This run uses the ASAP7 PDK with modified .lib files. The gates' delay, capacitance and power values were changed, so the results differ from those of the original ASAP7. The other PDK files (.lef, .gds, wire RC) are unchanged.

## src/rtl/alu_pkg.sv

```systemverilog
// Shared definitions for the 8-bit ALU and the operand loader that feeds it.
package alu_pkg;

    localparam int ALU_W  = 8;
    localparam int RES_W  = 16;
    localparam int WAIT_W = 4;    // holds ALU_LATENCY values up to 15

    typedef enum logic [2:0] {
        ST_LOAD_X  = 3'd0,
        ST_LOAD_Y  = 3'd1,
        ST_LOAD_OP = 3'd2,
        ST_RUN     = 3'd3,
        ST_SHOW    = 3'd4
    } state_e;

    localparam logic [2:0] OP_CLR = 3'b000;
    localparam logic [2:0] OP_AND = 3'b001;
    localparam logic [2:0] OP_OR  = 3'b010;
    localparam logic [2:0] OP_XOR = 3'b011;
    localparam logic [2:0] OP_ADD = 3'b100;
    localparam logic [2:0] OP_SHL = 3'b101;
    localparam logic [2:0] OP_SHR = 3'b110;
    localparam logic [2:0] OP_MSB = 3'b111;

endpackage

```

## src/rtl/key_debounce.sv

```systemverilog
// Push-button conditioner: 2-flop synchronizer, stability counter and a
// one-cycle pulse on each accepted press (release is silent).
module key_debounce #(
    parameter int DEBOUNCE_CYCLES = 500000
) (
    input  logic i_clk,
    input  logic i_rst,
    input  logic i_key,
    output logic o_evt
);

    localparam int CNT_W = (DEBOUNCE_CYCLES > 1) ? $clog2(DEBOUNCE_CYCLES) : 1;

    logic [1:0]       r_sync;
    logic             r_level;
    logic [CNT_W-1:0] r_cnt;
    logic             r_evt;

    // NOTE: non-blocking assignments so every register here samples pre-edge values.
    always_ff @(posedge i_clk or posedge i_rst) begin
        if (i_rst) begin
            r_sync  <= 2'b00;
            r_level <= 1'b0;
            r_cnt   <= '0;
            r_evt   <= 1'b0;
        end else begin
            r_sync <= {r_sync[0], i_key};
            r_evt  <= 1'b0;
            if (r_sync[1] == r_level) begin
                r_cnt <= '0;
            end else if (r_cnt == CNT_W'(DEBOUNCE_CYCLES - 1)) begin
                // Level has differed long enough; only the 0->1 flip is an event.
                r_cnt   <= '0;
                r_level <= r_sync[1];
                r_evt   <= r_sync[1];
            end else begin
                r_cnt <= r_cnt + CNT_W'(1);
            end
        end
    end

    assign o_evt = r_evt;

endmodule

```

## src/rtl/alu_operand_loader.sv

```systemverilog
// Steps X, Y and S/cin from the switch bank into the ALU, waits out its
// latency and captures the answer with a validity flag.
module alu_operand_loader
    import alu_pkg::*;
#(
    parameter int DEBOUNCE_CYCLES = 500000,
    parameter int ALU_LATENCY     = 1
) (
    input  logic             i_clk,
    input  logic             i_rst,
    input  logic [ALU_W-1:0] i_sw,
    input  logic             i_key_next,
    input  logic             i_key_clr,
    input  logic [RES_W-1:0] i_alu_ans,
    output logic [ALU_W-1:0] o_x,
    output logic [ALU_W-1:0] o_y,
    output logic [2:0]       o_s,
    output logic             o_cin,
    output logic [RES_W-1:0] o_result,
    output logic             o_result_valid,
    output logic [2:0]       o_phase
);

    logic w_next_evt;
    logic w_clr_evt;

    state_e            r_state;
    logic [ALU_W-1:0]  r_x;
    logic [ALU_W-1:0]  r_y;
    logic [2:0]        r_s;
    logic              r_cin;
    logic [RES_W-1:0]  r_result;
    logic              r_result_valid;
    logic [WAIT_W-1:0] r_wait;

    key_debounce #(.DEBOUNCE_CYCLES(DEBOUNCE_CYCLES)) u_next_db (
        .i_clk (i_clk),
        .i_rst (i_rst),
        .i_key (i_key_next),
        .o_evt (w_next_evt)
    );

    key_debounce #(.DEBOUNCE_CYCLES(DEBOUNCE_CYCLES)) u_clr_db (
        .i_clk (i_clk),
        .i_rst (i_rst),
        .i_key (i_key_clr),
        .o_evt (w_clr_evt)
    );

    always_ff @(posedge i_clk or posedge i_rst) begin
        if (i_rst) begin
            r_state        <= ST_LOAD_X;
            r_x            <= '0;
            r_y            <= '0;
            r_s            <= '0;
            r_cin          <= 1'b0;
            r_result       <= '0;
            r_result_valid <= 1'b0;
            r_wait         <= '0;
        end else if (w_clr_evt) begin
            // Clear is tested ahead of the state case so it beats a same-cycle next.
            r_state        <= ST_LOAD_X;
            r_x            <= '0;
            r_y            <= '0;
            r_s            <= '0;
            r_cin          <= 1'b0;
            r_result       <= '0;
            r_result_valid <= 1'b0;
            r_wait         <= '0;
        end else begin
            case (r_state)
                ST_LOAD_X: if (w_next_evt) begin
                    r_x     <= i_sw;
                    r_state <= ST_LOAD_Y;
                end
                ST_LOAD_Y: if (w_next_evt) begin
                    r_y     <= i_sw;
                    r_state <= ST_LOAD_OP;
                end
                ST_LOAD_OP: if (w_next_evt) begin
                    r_s     <= i_sw[2:0];
                    r_cin   <= i_sw[3];
                    r_wait  <= '0;
                    r_state <= ST_RUN;
                end
                ST_RUN: begin
                    // Presses are deliberately ignored until the answer is captured.
                    if (r_wait == WAIT_W'(ALU_LATENCY)) begin
                        r_result       <= i_alu_ans;
                        r_result_valid <= 1'b1;
                        r_state        <= ST_SHOW;
                    end else begin
                        r_wait <= r_wait + WAIT_W'(1);
                    end
                end
                ST_SHOW: if (w_next_evt) begin
                    r_result_valid <= 1'b0;
                    r_state        <= ST_LOAD_X;
                end
                default: r_state <= ST_LOAD_X;
            endcase
        end
    end

    assign o_x            = r_x;
    assign o_y            = r_y;
    assign o_s            = r_s;
    assign o_cin          = r_cin;
    assign o_result       = r_result;
    assign o_result_valid = r_result_valid;
    assign o_phase        = r_state;

endmodule

```

## config.mk

```make
export PLATFORM = asap7
export DESIGN_NAME = alu_operand_loader
export DESIGN_NICKNAME = d
export VERILOG_FILES = /design/src/rtl/alu_pkg.sv /design/src/rtl/key_debounce.sv /design/src/rtl/alu_operand_loader.sv
export SDC_FILE = /design/constraint.sdc
export NUM_CORES = 1
export LEC_CHECK = 0
export BC_NLDM_LIB_FILES = /design/modified/asap7sc7p5t_AO_RVT_FF_nldm_211120.lib /design/modified/asap7sc7p5t_INVBUF_RVT_FF_nldm_220122.lib /design/modified/asap7sc7p5t_OA_RVT_FF_nldm_211120.lib /design/modified/asap7sc7p5t_SIMPLE_RVT_FF_nldm_211120.lib /design/modified/asap7sc7p5t_SEQ_RVT_FF_nldm_220123.lib
export BUFFER_PORTS_ARGS = -buffer_cell BUFx4_ASAP7_75t_R
export CORE_MARGIN = 1
export CORE_UTILIZATION = 40
export CORNER = BC
export CTS_CLUSTER_DIAMETER = 25
export DETAILED_ROUTE_END_ITERATION = 10
export PLACE_DENSITY = 0.63
export SYNTH_ARGS = -nofsm -noshare
export SYNTH_HDL_FRONTEND = slang
export SYNTH_HIERARCHICAL = 1
export SYNTH_MINIMUM_KEEP_SIZE = 0
export SYNTH_SLANG_ARGS = --single-unit
```

## constraint.sdc

```tcl
# times in ps, capacitances in fF
create_clock -name i_clk -period 550 [get_ports i_clk]
set_input_delay 27.5 -clock i_clk [delete_from_list [all_inputs] [get_ports i_clk]]
set_output_delay 27.5 -clock i_clk [all_outputs]
set_load 2 [all_outputs]
```

## asap7_excerpts/config.mk

```make
# Excerpt of asap7/config.mk
# The design's config.mk overrides what is set with ?=.
export DONT_USE_CELLS          = *x1p*_ASAP7* *xp*_ASAP7*
export DONT_USE_CELLS          += SDF* ICG*
export IO_PLACER_H             ?= M4
export IO_PLACER_V             ?= M5
export PLACE_DENSITY ?= 0.60
export MIN_ROUTING_LAYER       ?= M2
export MIN_CLK_ROUTING_LAYER   ?= M4
export MAX_ROUTING_LAYER       ?= M7
```

## asap7_excerpts/tech.lef

```lef
# Excerpt of asap7/lef/asap7_tech_1x_201209.lef
LAYER M2
  TYPE ROUTING ;
  DIRECTION HORIZONTAL ;
  WIDTH 0.018 ;
  PITCH 0.045 0.036 ;
END M2
LAYER M3
  TYPE ROUTING ;
  DIRECTION VERTICAL ;
  PITCH 0.036 ;
  WIDTH 0.018 ;
END M3
LAYER M4
  TYPE ROUTING ;
  DIRECTION HORIZONTAL ;
  PITCH 0.048 ;
  WIDTH 0.024 ;
END M4
LAYER M5
  TYPE ROUTING ;
  DIRECTION VERTICAL ;
  PITCH 0.048 ;
  WIDTH 0.024 ;
END M5
LAYER M6
  TYPE ROUTING ;
  DIRECTION HORIZONTAL ;
  PITCH 0.064 ;
  WIDTH 0.032 ;
END M6
LAYER M7
  TYPE ROUTING ;
  DIRECTION VERTICAL ;
  PITCH 0.064 ;
  WIDTH 0.032 ;
  TYPE ROUTING ;
  DIRECTION VERTICAL ;
END M7
# Excerpt of asap7/lef/asap7sc7p5t_28_R_1x_220121a.lef
SITE asap7sc7p5t
  CLASS CORE ;
  SIZE 0.054 BY 0.270 ;
END asap7sc7p5t
```

## asap7_excerpts/setRC.tcl

```tcl
# Excerpt of asap7/setRC.tcl
# Resistance in kohm and capacitance in fF, per um of wire. Final timing uses extracted values instead.
set_layer_rc -layer M2 -resistance 4.62311E-02 -capacitance 1.84542E-01
set_layer_rc -layer M3 -resistance 3.63251E-02 -capacitance 1.53955E-01
set_layer_rc -layer M4 -resistance 2.03083E-02 -capacitance 1.89434E-01
set_layer_rc -layer M5 -resistance 1.93005E-02 -capacitance 1.71593E-01
set_layer_rc -layer M6 -resistance 1.18619E-02 -capacitance 1.76146E-01
set_layer_rc -layer M7 -resistance 1.25311E-02 -capacitance 1.47030E-01
set_wire_rc -signal -resistance 3.23151E-02 -capacitance 1.73323E-01
set_wire_rc -clock -resistance 5.13971E-02 -capacitance 1.44549E-01
```

## asap7_excerpts/modified/cells.lib

```liberty
/* Modified .lib (not the original ASAP7 values) */
/* Excerpt of the modified library that the flow read. It holds, for a selection of cell families,
   the type with the most total area after synthesis. Some cells of the worst setup path after
   layout are included. Delay tables are given for some arcs of that path, cut to the rows and
   columns near its slews and loads. Where several tables fit an arc's edges, the slowest sets its
   delay; tables that set no delay on this path are left out. The other tables are samples, cut to
   their first index points. Units and nominal conditions, the same in each file, are given once.
   Other cells, attributes and tables are omitted. */
/* /design/modified/asap7sc7p5t_AO_RVT_FF_nldm_211120.lib (modified) */
library (asap7sc7p5t_AO_RVT_FF_nldm_211120) {
  delay_model : table_lookup;
  capacitive_load_unit (1,ff);
  leakage_power_unit : "1pW";
  time_unit : "1ps";
  voltage_unit : "1V";
  nom_voltage : 0.77;
  lu_table_template (delay_template_7x7_x1) {
    variable_1 : input_net_transition;
    variable_2 : total_output_net_capacitance;
  }
  cell (AO21x1_ASAP7_75t_R) {
    area : 0.08748;
    leakage_power () {
      value : 54.13;
    }
    pin (Y) {
      direction : output;
      function : "(A1 * A2) + (B)";
      timing () {
        related_pin : "A1";
        timing_sense : positive_unate;
        timing_type : combinational;
        cell_rise (delay_template_7x7_x1) {
          index_1 ("5, 10");
          index_2 ("0.72, 1.44");
          values ( \
            "11.6902, 13.8468", \
            "12.5226, 14.6827" \
          );
        }
      }
    }
    pin (A1) {
      direction : input;
      capacitance : 0.675809;
    }
    pin (A2) {
      direction : input;
      capacitance : 0.691249;
    }
    pin (B) {
      direction : input;
      capacitance : 0.691565;
    }
  }
}
/* /design/modified/asap7sc7p5t_INVBUF_RVT_FF_nldm_220122.lib (modified) */
library (asap7sc7p5t_INVBUF_RVT_FF_nldm_211120) {
  lu_table_template (delay_template_7x7_x1) {
    variable_1 : input_net_transition;
    variable_2 : total_output_net_capacitance;
  }
  power_lut_template (power_template_7x7_x1) {
    variable_1 : input_transition_time;
    variable_2 : total_output_net_capacitance;
  }
  cell (BUFx2_ASAP7_75t_R) {
    area : 0.0729;
    leakage_power () {
      value : 60.885;
    }
    pin (Y) {
      direction : output;
      function : "A";
      timing () {
        related_pin : "A";
        timing_sense : positive_unate;
        timing_type : combinational;
        cell_rise (delay_template_7x7_x1) {
          index_1 ("5, 10, 20");
          index_2 ("1.44, 2.88, 5.76");
          values ( \
            "11.293, 13.3283, 16.9373", \
            "12.65, 14.6801, 18.2912", \
            "15.0548, 17.0722, 20.6742" \
          );
        }
      }
    }
    pin (A) {
      direction : input;
      capacitance : 0.502027;
    }
  }
  cell (INVx1_ASAP7_75t_R) {
    area : 0.04374;
    leakage_power () {
      value : 32.9424;
    }
    pin (Y) {
      direction : output;
      function : "!A";
      timing () {
        related_pin : "A";
        timing_sense : negative_unate;
        timing_type : combinational;
        cell_rise (delay_template_7x7_x1) {
          index_1 ("5, 10, 20");
          index_2 ("2.88, 5.76, 11.52");
          values ( \
            "17.6111, 29.7831, 54.1137", \
            "20.267, 32.5024, 56.7839", \
            "25.8796, 38.1214, 62.3258" \
          );
        }
        cell_fall (delay_template_7x7_x1) {
          index_1 ("20, 40, 80");
          index_2 ("5.76, 11.52, 23.04");
          values ( \
            "34.2112, 55.441, 98.2676", \
            "43.8723, 65.8601, 108.63", \
            "57.3593, 85.3863, 128.988" \
          );
        }
      }
      internal_power () {
        related_pin : "A";
        rise_power (power_template_7x7_x1) {
          index_1 ("5, 10");
          index_2 ("0.72, 1.44");
          values ( \
            "0.134258, 0.138273", \
            "0.129267, 0.131684" \
          );
        }
      }
    }
    pin (A) {
      direction : input;
      capacitance : 0.574321;
    }
  }
}
/* /design/modified/asap7sc7p5t_OA_RVT_FF_nldm_211120.lib (modified) */
library (asap7sc7p5t_OA_RVT_FF_nldm_211120) {
  lu_table_template (delay_template_7x7_x1) {
    variable_1 : input_net_transition;
    variable_2 : total_output_net_capacitance;
  }
  cell (OA211x2_ASAP7_75t_R) {
    area : 0.11664;
    pin (Y) {
      direction : output;
      function : "(A1 * B * C) + (A2 * B * C)";
      timing () {
        related_pin : "C";
        timing_sense : positive_unate;
        timing_type : combinational;
        when : "(A1 * A2 * B)";
        cell_fall (delay_template_7x7_x1) {
          index_1 ("80, 160");
          index_2 ("1.44, 2.88");
          values ( \
            "67.9697, 72.1082", \
            "91.2529, 95.8059" \
          );
        }
      }
    }
    pin (A1) {
      direction : input;
      capacitance : 0.422109;
    }
    pin (A2) {
      direction : input;
      capacitance : 0.444927;
    }
    pin (B) {
      direction : input;
      capacitance : 0.340873;
    }
    pin (C) {
      direction : input;
      capacitance : 0.348864;
    }
  }
  cell (OAI21x1_ASAP7_75t_R) {
    area : 0.11664;
    leakage_power () {
      value : 86.0801;
    }
    pin (Y) {
      direction : output;
      function : "(!A1 * !A2) + (!B)";
    }
    pin (A1) {
      direction : input;
      capacitance : 0.966584;
    }
    pin (A2) {
      direction : input;
      capacitance : 0.841558;
    }
    pin (B) {
      direction : input;
      capacitance : 1.07553;
    }
  }
}
/* /design/modified/asap7sc7p5t_SIMPLE_RVT_FF_nldm_211120.lib (modified) */
library (asap7sc7p5t_SIMPLE_RVT_FF_nldm_250407) {
  lu_table_template (delay_template_7x7) {
    variable_1 : input_net_transition;
    variable_2 : total_output_net_capacitance;
  }
  power_lut_template (power_template_7x7) {
    variable_1 : input_transition_time;
    variable_2 : total_output_net_capacitance;
  }
  cell (AND3x1_ASAP7_75t_R) {
    area : 0.08748;
    cell_leakage_power : 76.7339;
    leakage_power () {
      value : 76.7339;
    }
    pin (Y) {
      direction : output;
      function : "(A * B * C)";
      timing () {
        related_pin : "A";
        timing_sense : positive_unate;
        timing_type : combinational;
        cell_rise (delay_template_7x7) {
          index_1 ("5, 10");
          index_2 ("0.72, 1.44, 2.88");
          values ( \
            "19.4016, 22.5549, 27.9393", \
            "20.9484, 24.0841, 29.4601" \
          );
        }
      }
      internal_power () {
        related_pin : "C";
        rise_power (power_template_7x7) {
          index_1 ("5, 10");
          index_2 ("0.72, 1.44");
          values ( \
            "0.441792, 0.45379", \
            "0.428765, 0.440634" \
          );
        }
      }
    }
    pin (A) {
      direction : input;
      capacitance : 0.58799;
    }
    pin (B) {
      direction : input;
      capacitance : 0.551202;
    }
    pin (C) {
      direction : input;
      capacitance : 0.580875;
    }
  }
  cell (NAND2x1_ASAP7_75t_R) {
    area : 0.08748;
    cell_leakage_power : 89.818;
    leakage_power () {
      value : 89.818;
    }
    pin (Y) {
      direction : output;
      function : "(!A) + (!B)";
      timing () {
        related_pin : "A";
        timing_sense : negative_unate;
        timing_type : combinational;
        cell_rise (delay_template_7x7) {
          index_1 ("5, 10, 20");
          index_2 ("0.72, 1.44, 2.88");
          values ( \
            "7.057, 8.87905, 12.4209", \
            "8.54852, 10.3815, 13.9474", \
            "11.1878, 13.3687, 17.0752" \
          );
        }
      }
    }
    pin (A) {
      direction : input;
      capacitance : 1.12214;
    }
    pin (B) {
      direction : input;
      capacitance : 1.12377;
    }
  }
  cell (NOR3x1_ASAP7_75t_R) {
    area : 0.16038;
    cell_leakage_power : 41.2137;
    leakage_power () {
      value : 41.2137;
    }
    pin (Y) {
      direction : output;
      function : "(!A * !B * !C)";
      timing () {
        related_pin : "A";
        timing_sense : negative_unate;
        timing_type : combinational;
        cell_rise (delay_template_7x7) {
          index_1 ("5, 10, 20");
          index_2 ("0.72, 1.44");
          values ( \
            "9.4307, 12.3323", \
            "11.3461, 14.2865", \
            "13.7659, 17.6367" \
          );
        }
      }
    }
    pin (A) {
      direction : input;
      capacitance : 1.39217;
    }
    pin (B) {
      direction : input;
      capacitance : 1.3546;
    }
    pin (C) {
      direction : input;
      capacitance : 1.31648;
    }
  }
  cell (OR3x1_ASAP7_75t_R) {
    area : 0.08748;
    cell_leakage_power : 60.4296;
    leakage_power () {
      value : 60.4296;
    }
    pin (Y) {
      direction : output;
      function : "(A) + (B) + (C)";
      timing () {
        related_pin : "A";
        timing_sense : positive_unate;
        timing_type : combinational;
        cell_rise (delay_template_7x7) {
          index_1 ("5, 10, 20");
          index_2 ("0.72, 1.44, 2.88");
          values ( \
            "9.3864, 11.3421, 15.0079", \
            "10.7087, 12.6669, 16.3396", \
            "12.5148, 14.5012, 18.2242" \
          );
        }
      }
    }
    pin (A) {
      direction : input;
      capacitance : 0.725601;
    }
    pin (B) {
      direction : input;
      capacitance : 0.680638;
    }
    pin (C) {
      direction : input;
      capacitance : 0.717357;
    }
  }
  cell (TIEHIx1_ASAP7_75t_R) {
    area : 0.04374;
    cell_leakage_power : 0.89944;
    leakage_power () {
      value : 0.89944;
    }
    pin (H) {
      direction : output;
      function : "1";
    }
  }
  cell (XNOR2x2_ASAP7_75t_R) {
    area : 0.16038;
    cell_leakage_power : 95.7063;
    leakage_power () {
      value : 95.7063;
    }
    pin (Y) {
      direction : output;
      function : "(A * B) + (!A * !B)";
      timing () {
        related_pin : "A";
        timing_sense : non_unate;
        timing_type : combinational;
        cell_rise (delay_template_7x7) {
          index_1 ("5, 10, 20");
          index_2 ("1.44, 2.88");
          values ( \
            "27.1632, 30.1335", \
            "28.6768, 31.6542", \
            "31.3259, 34.2995" \
          );
        }
      }
    }
    pin (A) {
      direction : input;
      capacitance : 1.12553;
    }
    pin (B) {
      direction : input;
      capacitance : 1.05491;
    }
  }
}
/* /design/modified/asap7sc7p5t_SEQ_RVT_FF_nldm_220123.lib (modified) */
library (asap7sc7p5t_SEQ_RVT_FF_nldm_220123) {
  lu_table_template (delay_template_7x7) {
    variable_1 : input_net_transition;
    variable_2 : total_output_net_capacitance;
  }
  power_lut_template (passive_power_template_7x1) {
    variable_1 : input_transition_time;
  }
  cell (DFFASRHQNx1_ASAP7_75t_R) {
    area : 0.37908;
    leakage_power () {
      value : 226.898;
    }
    pin (QN) {
      direction : output;
      function : "IQN";
      timing () {
        related_pin : "CLK";
        timing_sense : non_unate;
        timing_type : rising_edge;
        cell_fall (delay_template_7x7) {
          index_1 ("10, 20, 40");
          index_2 ("0.72, 1.44");
          values ( \
            "39.9573, 44.0768", \
            "42.8996, 47.0126", \
            "47.2572, 51.3667" \
          );
        }
      }
    }
    pin (CLK) {
      direction : input;
      capacitance : 0.488057;
      internal_power () {
        when : "(!D * !RESETN * !SETN * !QN)";
        rise_power (passive_power_template_7x1) {
          index_1 ("5, 10");
          values ( \
            "0.4014, 0.395592" \
          );
        }
      }
    }
    pin (D) {
      direction : input;
      capacitance : 0.604726;
    }
    pin (RESETN) {
      direction : input;
      capacitance : 0.778822;
    }
    pin (SETN) {
      direction : input;
      capacitance : 1.12953;
    }
    ff (IQN,IQNN) {
      clear : "!SETN";
      clocked_on : "CLK";
      next_state : "!D";
      preset : "!RESETN";
    }
  }
}
```

(results with the modified .lib)
# == Word level (Yosys, flattened, before mapping) ==
# Cells that the tools add are included.
# totals
regBits,90
out_inout_bits,40
elab_cells,91
# classes
add_sub_neg,3
eq_ne,15
mux,37
n_bitwise,2
reduce_logical,18
# ops
op,n
$mux 19,4
$mux 16,3
$mux 8,5
$add 19x1->19 const B,2
$eq 19x19->1 const B,2
$mux 3,9
$pmux 3 s5,1
$mux 4,3
$ne 3x1->1 const B,4
$reduce_and 2->1,6
$reduce_bool 2->1,6
$mux 1,10
$pmux 4 s2,1
$eq 3x2->1 const B,2
$ne 3x2->1 const B,2
$reduce_and 3->1,2
$reduce_bool 3->1,2
$reduce_and 5->1,1
$add 4x1->4 const B,1
$eq 4x1->1 const B,1
$eq 3x1->1 const B,1
$eq 3x3->1 const B,1
$logic_not 3->1,1
$eq 1x1->1,2
2 further kinds,3

# == Depth between registers and ports, before layout ==
# depth
depth_word,4
ltp_mapped,6

# == Hierarchy ==
# Netlist, hierarchy kept.
# by_module_without_submodules
mod,n_inst,cells_each,area_each_um2
key_debounce,2,105,17.773
alu_operand_loader,1,207,30.735

# == Worst setup path before layout ==
# OpenSTA, ideal clock, no wires.
# synth_timing
path_kind,reg2reg
from,register r_wait[0]
to,"register r_result[10], in the netlist o_result[10]"
t_arrival_ps,174.6
required_time_ps,534.6
setup_slack_ps,360.0
path_stages_with_launch,6
path_buffers,1
period_less_slack_ps,190.0
cell_sequence,DFFASRHQNx1 INVx3 AND4x2 AND3x4 BUFx6f AO22x2
# synth_via
elab_chain_len,3
# synth_lines
element,line,rtl
start: declaration,alu_operand_loader.sv:34,logic [WAIT_W-1:0] r_wait;
start signal: assignment,alu_operand_loader.sv:93,r_wait <= r_wait + WAIT_W'(1);
$eq 4x1->1,alu_operand_loader.sv:88,if (r_wait == WAIT_W'(ALU_LATENCY)) begin
$reduce_bool 2->1 (no line),-,
$reduce_and 2->1 (no line),-,
end signal: assignment,alu_operand_loader.sv:89,r_result <= i_alu_ans;
end: declaration,alu_operand_loader.sv:32,logic [RES_W-1:0] r_result;
# No other way between the ends.
# A chain may end at the register's enable or synchronous reset.

# == Final worst setup path ==
# layout_timing
from,"register u_clr_db.r_evt, in the netlist u_clr_db/o_evt"
to,"register r_x[5], in the netlist o_x[5]"
# layout_via
elab_chain_len,2
word_cells_on_any_way,4
classes_between,mux (1); reduce/logical (3)
# layout_lines
element,line,rtl
start: declaration,key_debounce.sv:17,logic r_evt;
start signal: assignment,key_debounce.sv:35,r_evt <= r_sync[1];
$reduce_bool 2->1 (no line),-,
$reduce_and 2->1 (no line),-,
end signal: assignment,alu_operand_loader.sv:73,r_x <= i_sw;
end: declaration,alu_operand_loader.sv:28,logic [ALU_W-1:0] r_x;
# Parallel ways exist; a longest one is shown, timed or not.

# == The excerpt's cells in the synthesized netlist ==
# synth_cell_usage
cell,n,area_um2
DFFASRHQNx1,90,34.117
AND3x1,32,2.799
INVx1,63,2.756
AO21x1,24,2.100
OAI21x1,13,1.516
OR3x1,17,1.487
OA211x2,12,1.400
BUFx2,17,1.239
NAND2x1,10,0.875
NOR3x1,4,0.642
XNOR2x2,4,0.642
TIEHIx1,3,0.131
other types (28),128,16.577
all cells,417,66.281

# == Cell delays on the worst setup path of the routed design ==
# Loads are pin plus wire capacitance. Wire resistance can move a delay away from a plain table lookup.
# layout_path_start
path_kind,reg2reg
launch_clk_at_ps,40.7
# layout_path_arcs
cell,arc,edges,input_wire_delay_ps,in_slew_ps,load_fF,cell_delay_ps,out_arrival_ps
DFFASRHQNx1,CLK to QN,rise to fall,0.0,16.5,0.64,41.4,82.1
INVx1,A to Y,fall to rise,0.0,14.2,7.53,41.9,124.0
INVx1,A to Y,rise to fall,1.0,78.5,15.63,98.5,223.6
OA211x2,C to Y,fall to fall,4.4,149.3,0.81,86.2,314.2
# layout_capture
t_arrival_ps,314.3
required_time_ps,585.3
setup_slack_ps,271.1

(results with the modified .lib)
==> flow_summary.yaml <==
global_routing:
  grt_use_m3_pct: 12.9
  grt_max_degree: 45
  grt_pass1_wl_mm: 1.94
  track_usage_pct: 6.67
  grt_overflow_total: 0
  use_m2_pct: 15.9
  m4_usage_pct: 2.08
  grt_busiest_layer: "M2"
  grt_pass1_vias: 4003
floorplan:
  die-area_um2: 221
  num_rows: 47
  initial_core_util_pct: 40.8
  die_w_um: 14.9
  die_h_um: 14.9
  design.core.area_um2: 162
  ios: 68
routing:
  wl_m3_um: 586
  drt-total-wl_mm: 1.18
  vias_per_cell: 6.38
  vias: 4292
  postRouteAntennaNets: 0
  wire_per_inst_um: 1.75
  wl_m2_um: 475
  drt_iter0_drc: 71
  drt_first_pass_iters: 3
  wl_m4_um: 93
  drc: 0
place:
  hpwl_um: 861
  portBuffers: 67
  gp_congestion: 0.556
sta:
  worst_slew_pin_slew_ps: 226
  final-hold-violation-count: 0
  rsz0062_at_grt: "false"
  tns_ps: 0
  finalCritPeriodShare_pct: 50.7
  fmax_mhz: 3580
  setup_viol: 0
  min_period_ps: 279
  slew_viol_final: 0
  max_slew_margin_pct: 29.3
  finalClockSkew_ps: 3.20
power_and_ir_drop:
  powerDensity_nw_per_um2: 4230
  leakagePower_nw: 34.5
  vdd_drop_max_mv: 1.48
clocking:
  clkTransAtPathRegs_ps: 18
  cts_resized: 0
  clockRootBuffer: "BUFx4"
  clockBufferDepth: 2
  clock-sinks: 90
  cts_buffers: 9
  htreeDepth: 3
  cts_setup_buffers: 0
  insertion_delay_ps: 42
  cts_tree: "done"
worst_setup_path:
  slowest_delay_ps: 99
  end_kind: "flop"
  cp_num_buf_inv: 2
  path_delay_family: "buffers and inverters"
  start_kind: "flop"
  cp_max_fo: 24
  cp_data_required_time_ps: 585
  crit_path_cell_trace: "INVx1 > INVx1 > OA211x2"
  cp_common_cell: "INVx1"
  arrival_ps: 314
  critPathSlowestCell: "INVx1"
  critPathKind: "reg -> reg"
final_layout:
  drive_above_1_share_pct: 32.3
  mostFrequentLayoutCells: "DFFASRHQNx1 (90), TIEHIx1 (90), BUFx4 (76)"
  syn_to_final_growth_pct: 21.5
  finalNetCount: 602
  finish.utilization_pct: 49.6
  num_antenna_cells: 0
logic_synthesis:
  synth_area_leaders: "DFFASRHQNx1 (51%), AND3x1 (4.2%), INVx1 (4.2%)"
  syn-cell-area_um2: 66.3
  yosysSeqAreaShare_pct: 51.5
  ys_async_sr_fraction_pct: 100
  yosysTopAreaCell: "DFFASRHQNx1"
  synth_cells: 417
  avgSynthCellArea_um2: 0.159
  synth_top_area_share_pct: 51.5
  ys_warn_count: 34
  yosys_register_bits: 90
  synth.distinct_cells: 40
  yosys_most_used_dff: "DFFASRHQNx1"
run:
  max_cap_viol_count: 0
min_path:
  worstHoldPathType: "in -> reg"
outcome:
  status: "finished, final reports clean"
synth_stat cells (5+ instances only):
library cell	count
AND3x1	32
BUFx3	7
OR4x1	14
BUFx2	17
AND2x2	5
OR2x2	8
AO22x2	10
INVx1	63
OA31x2	6
OR3x1	17
AOI21x1	6
AO21x1	24
OA211x2	12
AO22x1	6
NAND2x1	10
OAI21x1	13
OA21x2	12
NOR2x1	7
AND4x1	7
DFFASRHQNx1	90
AOI211x1	6
worst min-delay path, cell delays in order:
cell and delay, ps:
BUFx2 9, BUFx4 14, BUFx2 11
per-stage QoR:
step	std cells	setup slack (ps)	hold WS, ps	power, mW	cell area (um^2)
after global routing	673	262	2.43	0.353	80.6
final	673	271	5.68	0.340	80.6
after floorplan	504	360	17.0	0.190	70.1
after CTS	673	275	5.32	0.344	80.6
after global placement	637	283	31.4	0.198	77.2
after detailed placement	637	277	31.4	0.199	77.2
logic make-up after synthesis:
group	count (synthesis)	share of synthesized area (%)
AO/OA/AOI/OAI	98	18.5
XOR/XNOR	8	1.94
buffers and inverters	95	8.38
flip-flops	90	51.5
other	3	0.198
AND/OR/NAND/NOR	123	19.5
cell type report:
class	instances	area [um^2]
inverters	67	3.13
fillers	794	81.9
repair buffers	87	8.30
flip-flops and latches	90	34.1
tie cells	90	3.94
multi-input cells	229	26.5
well taps	94	2.74
clock inverters	3	0.277
clock buffers	13	1.57
registers in the layout, indices dropped and copies added (netlist names), 2 cells and up:
name / flops
o_y: 8
u_next_db/r_cnt: 19
o_s: 3
u_clr_db/r_cnt: 19
u_clr_db/r_sync: 2
o_x: 8
o_phase: 3
r_wait: 4
u_next_db/r_sync: 2
o_result: 16
timing repair:
| action | CTS | global route |
|---|---|---|
| hold buffers | 20 | 0 |
| endpoints found under the hold margin | 18 | 0 |
| endpoints found under the setup margin | 0 | 0 |
worst paths after layout:
kind | to | start | depth (start not counted) | slack, ps
max | o_x[5]$_DFFE_PP0P_ | u_clr_db/o_evt$_DFF_PP0_ | 3 | 271
min | u_clr_db/r_sync[0]$_DFF_PP0_ | i_key_clr | 3 | 6
max reg2reg | o_x[5]$_DFFE_PP0P_ | u_clr_db/o_evt$_DFF_PP0_ | 3 | 271
min reg2reg | u_next_db/r_sync[1]$_DFF_PP0_ | u_next_db/r_sync[0]$_DFF_PP0_ | 1 | 35
max in group asynchronous | u_clr_db/r_cnt[2]$_DFF_PP0_ | i_rst | 2 | 467
min in group asynchronous | o_result_valid$_DFFE_PP0P_ | i_rst | 2 | 45
power by group:
group / leakage, nW / switching, mW / internal [mW]
Sequential: 10.8 / 0.00226 / 0.167
Combinational: 22.6 / 0.0164 / 0.0108
Clock: 1.10 / 0.0810 / 0.0630
Total: 34.5 / 0.0996 / 0.241
per-layer routing:
layer | part of all wire, % | up-vias
M7 | 0 | -
M6 | 0 | 0
M5 | 2.2 | 0
M4 | 7.9 | 36
M3 | 50 | 206
M2 | 40 | 2412
M1 | - | 1638
Note: power is estimated with default switching activity, not from simulation.
